[src/rtl/mandelbrot_wr_ctrl.sv]
`timescale 1ns/1ps
`default_nettype none
// ============================================================================
// Module   : mandelbrot_wr_ctrl
// Brief    : Write-side sequencer that splits a frame into 4 KB-safe AXI bursts.
// Revision : 1.0
// ============================================================================
module mandelbrot_wr_ctrl #(
    parameter int C_ADDR_WIDTH      = 64,
    parameter int C_DATA_WIDTH      = 512,
    parameter int C_MAX_BURST_BEATS = 64,
    parameter int C_MAX_OUTSTANDING = 16
) (
    input  logic                      ap_clk,
    input  logic                      ap_rst_n,
    input  logic                      ap_start,
    output logic                      ap_idle,
    output logic                      ap_done,
    output logic                      wr_err,
    input  logic [C_ADDR_WIDTH-1:0]   ctrl_addr_offset,
    input  logic [31:0]               ctrl_length,
    input  logic                      s_tvalid,
    output logic                      s_tready,
    input  logic [C_DATA_WIDTH-1:0]   s_tdata,
    output logic                      m_axi_awvalid,
    input  logic                      m_axi_awready,
    output logic [C_ADDR_WIDTH-1:0]   m_axi_awaddr,
    output logic [7:0]                m_axi_awlen,
    output logic [2:0]                m_axi_awsize,
    output logic [1:0]                m_axi_awburst,
    output logic                      m_axi_wvalid,
    input  logic                      m_axi_wready,
    output logic [C_DATA_WIDTH-1:0]   m_axi_wdata,
    output logic [C_DATA_WIDTH/8-1:0] m_axi_wstrb,
    output logic                      m_axi_wlast,
    input  logic                      m_axi_bvalid,
    output logic                      m_axi_bready,
    input  logic [1:0]                m_axi_bresp
);
    localparam int c_STRB_W     = C_DATA_WIDTH / 8;
    localparam int c_BL         = $clog2(c_STRB_W);
    localparam int c_PAGE_BEATS = 4096 / c_STRB_W;
    localparam int c_OW         = $clog2(C_MAX_OUTSTANDING) + 1;
    localparam int c_FA         = $clog2(C_MAX_OUTSTANDING);

    typedef enum logic [1:0] {
        S_IDLE  = 2'd0,
        S_RUN   = 2'd1,
        S_DRAIN = 2'd2,
        S_DONE  = 2'd3
    } state_t;

    state_t                  r_state, w_state_nxt;
    logic [C_ADDR_WIDTH-1:0] r_addr, r_awaddr;
    logic [26:0]             r_beats_left, r_w_left, w_len_beats;
    logic [c_BL-1:0]         r_tail;
    logic [c_OW-1:0]         r_outstanding, w_out_nxt, r_fcount;
    logic                    r_awvalid, r_wr_err;
    logic [7:0]              r_awlen, r_wbeat, w_head;
    logic [7:0]              r_fifo [C_MAX_OUTSTANDING];
    logic [c_FA-1:0]         r_wptr, r_rptr;
    logic [8:0]              w_page_room, w_n, w_hs_n;
    logic [c_STRB_W-1:0]     w_tail_mask;
    logic                    w_start, w_aw_hs, w_w_hs, w_fifo_ne, w_wlast, w_pop;
    logic                    w_unused_ok;

    assign w_unused_ok = &{1'b0, ctrl_addr_offset[c_BL-1:0]};

    assign w_start     = (r_state == S_IDLE) && ap_start;
    assign w_aw_hs     = r_awvalid && m_axi_awready;
    assign w_fifo_ne   = (r_fcount != '0);
    assign w_head      = r_fifo[r_rptr];
    assign w_wlast     = w_fifo_ne && (r_wbeat == w_head);
    assign w_w_hs      = s_tvalid && m_axi_wready && w_fifo_ne;
    assign w_pop       = w_w_hs && w_wlast;
    assign w_hs_n      = {1'b0, r_awlen} + 9'd1;
    assign w_len_beats = 27'(ctrl_length[31:c_BL]) + 27'(|ctrl_length[c_BL-1:0]);
    assign w_page_room = 9'(c_PAGE_BEATS) - 9'(r_addr[11:c_BL]);
    assign w_tail_mask = ~({c_STRB_W{1'b1}} << r_tail);

    always_comb begin
        w_n = 9'(C_MAX_BURST_BEATS);
        if (w_page_room < w_n)
            w_n = w_page_room;
        if (r_beats_left < 27'(w_n))
            w_n = 9'(r_beats_left);
    end

    always_comb begin
        w_out_nxt = r_outstanding;
        if (w_aw_hs && !m_axi_bvalid)
            w_out_nxt = r_outstanding + c_OW'(1);
        else if (!w_aw_hs && m_axi_bvalid)
            w_out_nxt = r_outstanding - c_OW'(1);
    end

    // Zero-length frames pass through DRAIN so done lands two cycles after start.
    always_comb begin
        w_state_nxt = r_state;
        case (r_state)
            S_IDLE:  if (w_start) w_state_nxt = (ctrl_length == 32'd0) ? S_DRAIN : S_RUN;
            S_RUN:   if (w_aw_hs && (r_beats_left == 27'(w_hs_n))) w_state_nxt = S_DRAIN;
            S_DRAIN: if ((w_out_nxt == '0) && !w_fifo_ne && (r_beats_left == '0))
                         w_state_nxt = S_DONE;
            default: w_state_nxt = S_IDLE;
        endcase
    end

    always_ff @(posedge ap_clk or negedge ap_rst_n) begin
        if (!ap_rst_n) begin
            r_state       <= S_IDLE;
            r_addr        <= '0;
            r_beats_left  <= '0;
            r_w_left      <= '0;
            r_tail        <= '0;
            r_outstanding <= '0;
            r_awvalid     <= 1'b0;
            r_awaddr      <= '0;
            r_awlen       <= '0;
            r_wr_err      <= 1'b0;
        end else begin
            r_state       <= w_state_nxt;
            r_outstanding <= w_out_nxt;
            if (w_start) begin
                r_addr       <= {ctrl_addr_offset[C_ADDR_WIDTH-1:c_BL], {c_BL{1'b0}}};
                r_beats_left <= w_len_beats;
                r_tail       <= ctrl_length[c_BL-1:0];
            end else if (w_aw_hs) begin
                r_addr       <= r_addr + (C_ADDR_WIDTH'(w_hs_n) << c_BL);
                r_beats_left <= r_beats_left - 27'(w_hs_n);
            end
            if (w_start)
                r_w_left <= w_len_beats;
            else if (w_w_hs)
                r_w_left <= r_w_left - 27'd1;
            if (w_aw_hs) begin
                r_awvalid <= 1'b0;
            end else if ((r_state == S_RUN) && !r_awvalid && (r_beats_left != '0) &&
                         (r_outstanding < c_OW'(C_MAX_OUTSTANDING))) begin
                r_awvalid <= 1'b1;
                r_awaddr  <= r_addr;
                r_awlen   <= 8'(w_n - 9'd1);
            end
            if (w_start)
                r_wr_err <= 1'b0;
            else if (m_axi_bvalid && (m_axi_bresp != 2'b00))
                r_wr_err <= 1'b1;
        end
    end

    // Burst-length FIFO: lets W beats run independently of the AW issue point.
    always_ff @(posedge ap_clk or negedge ap_rst_n) begin
        if (!ap_rst_n) begin
            r_wptr   <= '0;
            r_rptr   <= '0;
            r_fcount <= '0;
            r_wbeat  <= '0;
        end else begin
            if (w_aw_hs)
                r_wptr <= r_wptr + c_FA'(1);
            if (w_pop)
                r_rptr <= r_rptr + c_FA'(1);
            if (w_aw_hs && !w_pop)
                r_fcount <= r_fcount + c_OW'(1);
            else if (!w_aw_hs && w_pop)
                r_fcount <= r_fcount - c_OW'(1);
            if (w_w_hs)
                r_wbeat <= w_wlast ? 8'd0 : r_wbeat + 8'd1;
        end
    end

    always_ff @(posedge ap_clk) begin
        if (w_aw_hs)
            r_fifo[r_wptr] <= r_awlen;
    end

    assign ap_idle       = (r_state == S_IDLE);
    assign ap_done       = (r_state == S_DONE);
    assign wr_err        = r_wr_err;
    assign m_axi_awvalid = r_awvalid;
    assign m_axi_awaddr  = r_awaddr;
    assign m_axi_awlen   = r_awlen;
    assign m_axi_awsize  = 3'(c_BL);
    assign m_axi_awburst = 2'b01;
    assign m_axi_wvalid  = s_tvalid && w_fifo_ne;
    assign s_tready      = m_axi_wready && w_fifo_ne;
    assign m_axi_wdata   = s_tdata;
    assign m_axi_wlast   = w_wlast;
    assign m_axi_wstrb   = !w_fifo_ne ? '0 :
                           ((r_w_left == 27'd1) && (r_tail != '0)) ? w_tail_mask : '1;
    assign m_axi_bready  = 1'b1;

endmodule
`default_nettype wire

[config.mk]
export PLATFORM = asap7
export DESIGN_NAME = mandelbrot_wr_ctrl
export DESIGN_NICKNAME = d
export VERILOG_FILES = /design/src/rtl/mandelbrot_wr_ctrl.sv
export SDC_FILE = /design/constraint.sdc
export NUM_CORES = 1
export LEC_CHECK = 0
export BUFFER_PORTS_ARGS = -buffer_cell BUFx2_ASAP7_75t_R
export CAP_MARGIN = 20
export CORE_AREA = 1.2 1.2 43 43.2
export CORNER = BC
export DETAILED_ROUTE_END_ITERATION = 7
export DIE_AREA = 0 0 44.2 44.4
export GPL_TIMING_DRIVEN = 0
export PLACE_DENSITY = 0.38
export SLEW_MARGIN = 10
export SYNTH_ARGS = -nofsm -noshare
export SYNTH_HDL_FRONTEND = slang
export SYNTH_SLANG_ARGS = --single-unit
export TNS_END_PERCENT = 100
[constraint.sdc]
# times in ps, capacitances in fF
create_clock -name ap_clk -period 690 [get_ports ap_clk]
set_clock_uncertainty 5 [all_clocks]
set_input_delay 34.5 -clock ap_clk [delete_from_list [all_inputs] [get_ports ap_clk]]
set_output_delay 34.5 -clock ap_clk [all_outputs]
set_load 2 [all_outputs]
==> impl_results.md <==
- Reg2Reg Launch Point: r_rptr[1]$_DFFE_PN0P_
- Cts bufs inserted: 21
- FF-to-FF End: r_fcount[3]$_DFFE_PN0P_
- Sw frac: 40.3%
- Total clock sinks: 325
- Die Y: 44.4 um
- Starting Density: 19.5%
- Total design power: 5000 uW
- Fin Hold WS: 5.04 ps
- Post_cts resized: 0
- Largest net degree at the start of global routing: 67
- Initial DRT Pass Iterations: 4
- Layout Area Growth over Synthesis: 30.1%
- I/O pins: 1278
- Vias in the first global route: 28400
- WL/cell: 3.23 um
- Unrepaired setup endpoints after global routing: no
- Total number of vias: 31200
- Final #Nets: 4688
- Post-CTS Setup Repair Bufs: 0
- Core box area: 0.00175 mm2
- First-pass GRT wire length: 19400 um
- Antenna fix cells: 0
- Clock power share: 11.9%
- Worst hold path class: input pin to asynchronous set/reset pin
- Slew margin rel.: 47.9%
- Synth area leaders: DFFASRHQNx1 24%, BUFx2 14%, DFFHQNx1 9.6%, NAND2x1 6.7%, OA21x2 6.2%
- Clock Latency Late Sink: 76 ps
- DP Cell Count: 4184
- Mapped Area: 341 um2
- Tmin final: 472 ps
- Place WS: 224 ps
- Setup crit end: r_fcount[3]$_DFFE_PN0P_
- Cell Int Power: 2980 uW
- Crit path DAT: 526 ps
- Post-DP HPWL: 11700 um
- Slew @ Worst Pin: 167 ps
- Reg2reg setup slack: 218 ps
- Ys flop type: DFFASRHQNx1
- Max Slew Vio Count: 0
- Period Utilization, post-route: 68.4%
- Final hold viol count: 0
- Total Routing Usage GR: 8.24%
- CTS tree: done
- Root Driver: BUFx8
- Yosys top cell area share: 23.7%
- WL M4: 1670 um
- Drc violations: 0
- Max Cap Violations: 0
- Hold_buf cts: 248
- Number of setup violations in the final report: 0
- CP max FO: 10
- Fin cells: 4470
- DR vias/cell: 6.98
- TNS Setup: 0 ps
- GRT overflow: 0
- CP Class: flip-flop to flip-flop
- Max VDD drop: 2670 uV
- IO buf count: 745
- Startpoint Class: flip-flop
- DRT antenna net count: 0
- Clk slew on worst S/H paths: 14 ps
- Synth unique cells: 51
- Number of H-tree levels: 1
- Mapped Avg Cell Area: 0.121 um2
- WP data required: 745 ps
- Die Area: 0.00196 mm2
- Flop pwr share: 30.1%
- FF+latch count, synth: 325
- Power per cell area: 11300 mW/mm2
- Share of layout cells above drive strength 1: 57.2%
- Mapped Cells: 2825
- Longest Clk Path Bufs: 3
- M2 wire length: 5810 um
- Final WS setup: 218 ps
- Die X: 44.2 um
- Fmax: 2120 MHz
- Outcome: finished, final reports clean
- LEAKAGE: 0.263 uW
- Net Sw Power: 2010 uW
- DR WL M3: 5980 um
- Routability congestion estimate: 0.583
- Worst reg2reg path depth: 17
- Yosys Warn Count: 1
- # rows: 155
- Post-synth ARST share: 65.5%
- Crit. End Element: flip-flop
- CP Launch Point: r_rptr[1]$_DFFE_PN0P_
- Comb pwr share: 58.0%
- Top Layer Used: M6
- Post-synthesis sequential area ratio: 33.2%
- Cell taking the most area after synthesis: DFFASRHQNx1
- Starting DRT DRC Count: 457
- Aggregate routed wire length: 14500 um
-- layer usage --
layer  track usage, %  up-vias
M1                  -    11200
M2               19.2    16900
M3               14.7     2297
M4               4.12      867
M5               2.57        6
M6              0.109        0
M7                  0        -
-- final cells by class --
cell class / count / area (um2)
clock inverter: 10 / 0.919
sequential: 325 / 113
multi-input combinational: 1595 / 168
inverter: 223 / 9.83
fill: 8117 / 1300
tie: 225 / 9.84
tap: 388 / 11.3
timing repair buffer: 996 / 73.4
clock buffer: 28 / 7.32
buffer: 680 / 50.0
-- critical path: stages (launching register included) --
cell and delay (ps):
DFFASRHQNx1 43, BUFx6f 18, INVx2 9, BUFx3 22, OA211x2 33, OR3x1 33
AND4x1 19, OR4x1 24, OR5x1 36, OR3x2 37, NAND2x2 19, INVx4 10
FAx1 30, FAx1 28, AND2x2 23, AND5x1 18, AO21x1 17, XNOR2x2 21
-- power by group through the flow --
stage,combinational [uW],sequential [uW],clock (uW)
global route,3030,1520,630
global placement,2840,1530,0
floorplan,2260,1480,0
detailed placement,2840,1520,0
finish,2900,1500,596
CTS,2920,1500,611
-- placed cells by master, fill, tap and decap left out, types with 58 or more instances in the layout --
cell,Yosys,layout
OA211x2,87,87
DFFASRHQNx1,213,213
AND2x2,125,125
BUFx2,668,1662
NAND2x1,261,261
AO21x1,209,209
AND3x1,80,80
XNOR2x2,95,95
DFFHQNx1,112,112
OA21x2,207,207
INVx1,220,220
TIEHIx1,1,217
NOR2x1,58,58
OR3x1,94,94
-- cell usage after synthesis, types with 2 or more instances --
cell type    number
AO211x2           4
MAJx2             4
OR2x2            33
NOR3x1           11
AO31x2            5
NAND2x1         261
AOI221x1          3
AO221x1           8
OA31x2            5
XNOR2x2          95
AND4x1           51
NAND3x1          18
OA22x2           11
OAI22x1           2
AOI22x1           8
BUFx2           668
AND3x1           80
OR3x1            94
BUFx6f            4
INVx1           220
AND2x2          125
FAx1              4
XOR2x2           35
DFFASRHQNx1     213
AO21x1          209
AND5x1           19
OA21x2          207
BUFx3             7
OAI21x1          31
NOR2x1           58
DFFHQNx1        112
AOI21x1          23
OA211x2          87
OR5x1            20
AOI211x1         12
INVx2             2
AO32x1           19
OR4x1            43
OR3x2             2
-- stage by stage --
stage | util (%) | instance area, um2
2_1_floorplan | - | 351
3_3_place_gp | 23.8 | 416
3_5_place_dp | 23.9 | 417
4_1_cts | 25.4 | 444
5_1_grt | 25.4 | 444
6_report | 25.4 | 444
-- state kept, by name, summed over array words and instances (netlist names) --
signal	cells
r_outstanding	5
r_addr	58
r_wbeat	8
r_beats_left	27
r_wptr	4
m_axi_awaddr	58
r_state	2
r_tail	6
r_fifo	112
m_axi_awlen	7
r_rptr	4
m_axi_awvalid	1
r_w_left	27
r_fcount	5
wr_err	1
-- cell families after synthesis --
| group | synth area share (%) |
|---|---|
| buf+inv | 17.5 |
| compound gates | 20.2 |
| flops | 33.2 |
| simple gates | 22.4 |
| fa+ha+maj | 0.393 |
| other cells | 0.0256 |
| xor+xnor | 6.22 |
-- worst min path at each step --
stage                                  startpoint                           end
after floorplan                          ap_rst_n  m_axi_awaddr[10]$_DFFE_PN0P_
after global placement    r_fcount[4]$_DFFE_PN0P_       r_fcount[4]$_DFFE_PN0P_
after detailed placement                 ap_rst_n  m_axi_awaddr[30]$_DFFE_PN0P_
after CTS                    ctrl_addr_offset[37]        r_addr[37]$_DFFE_PN0P_
after global routing         ctrl_addr_offset[37]        r_addr[37]$_DFFE_PN0P_
final                                    ap_rst_n  m_axi_awaddr[30]$_DFFE_PN0P_
Note: power is estimated with default switching activity, not from simulation.
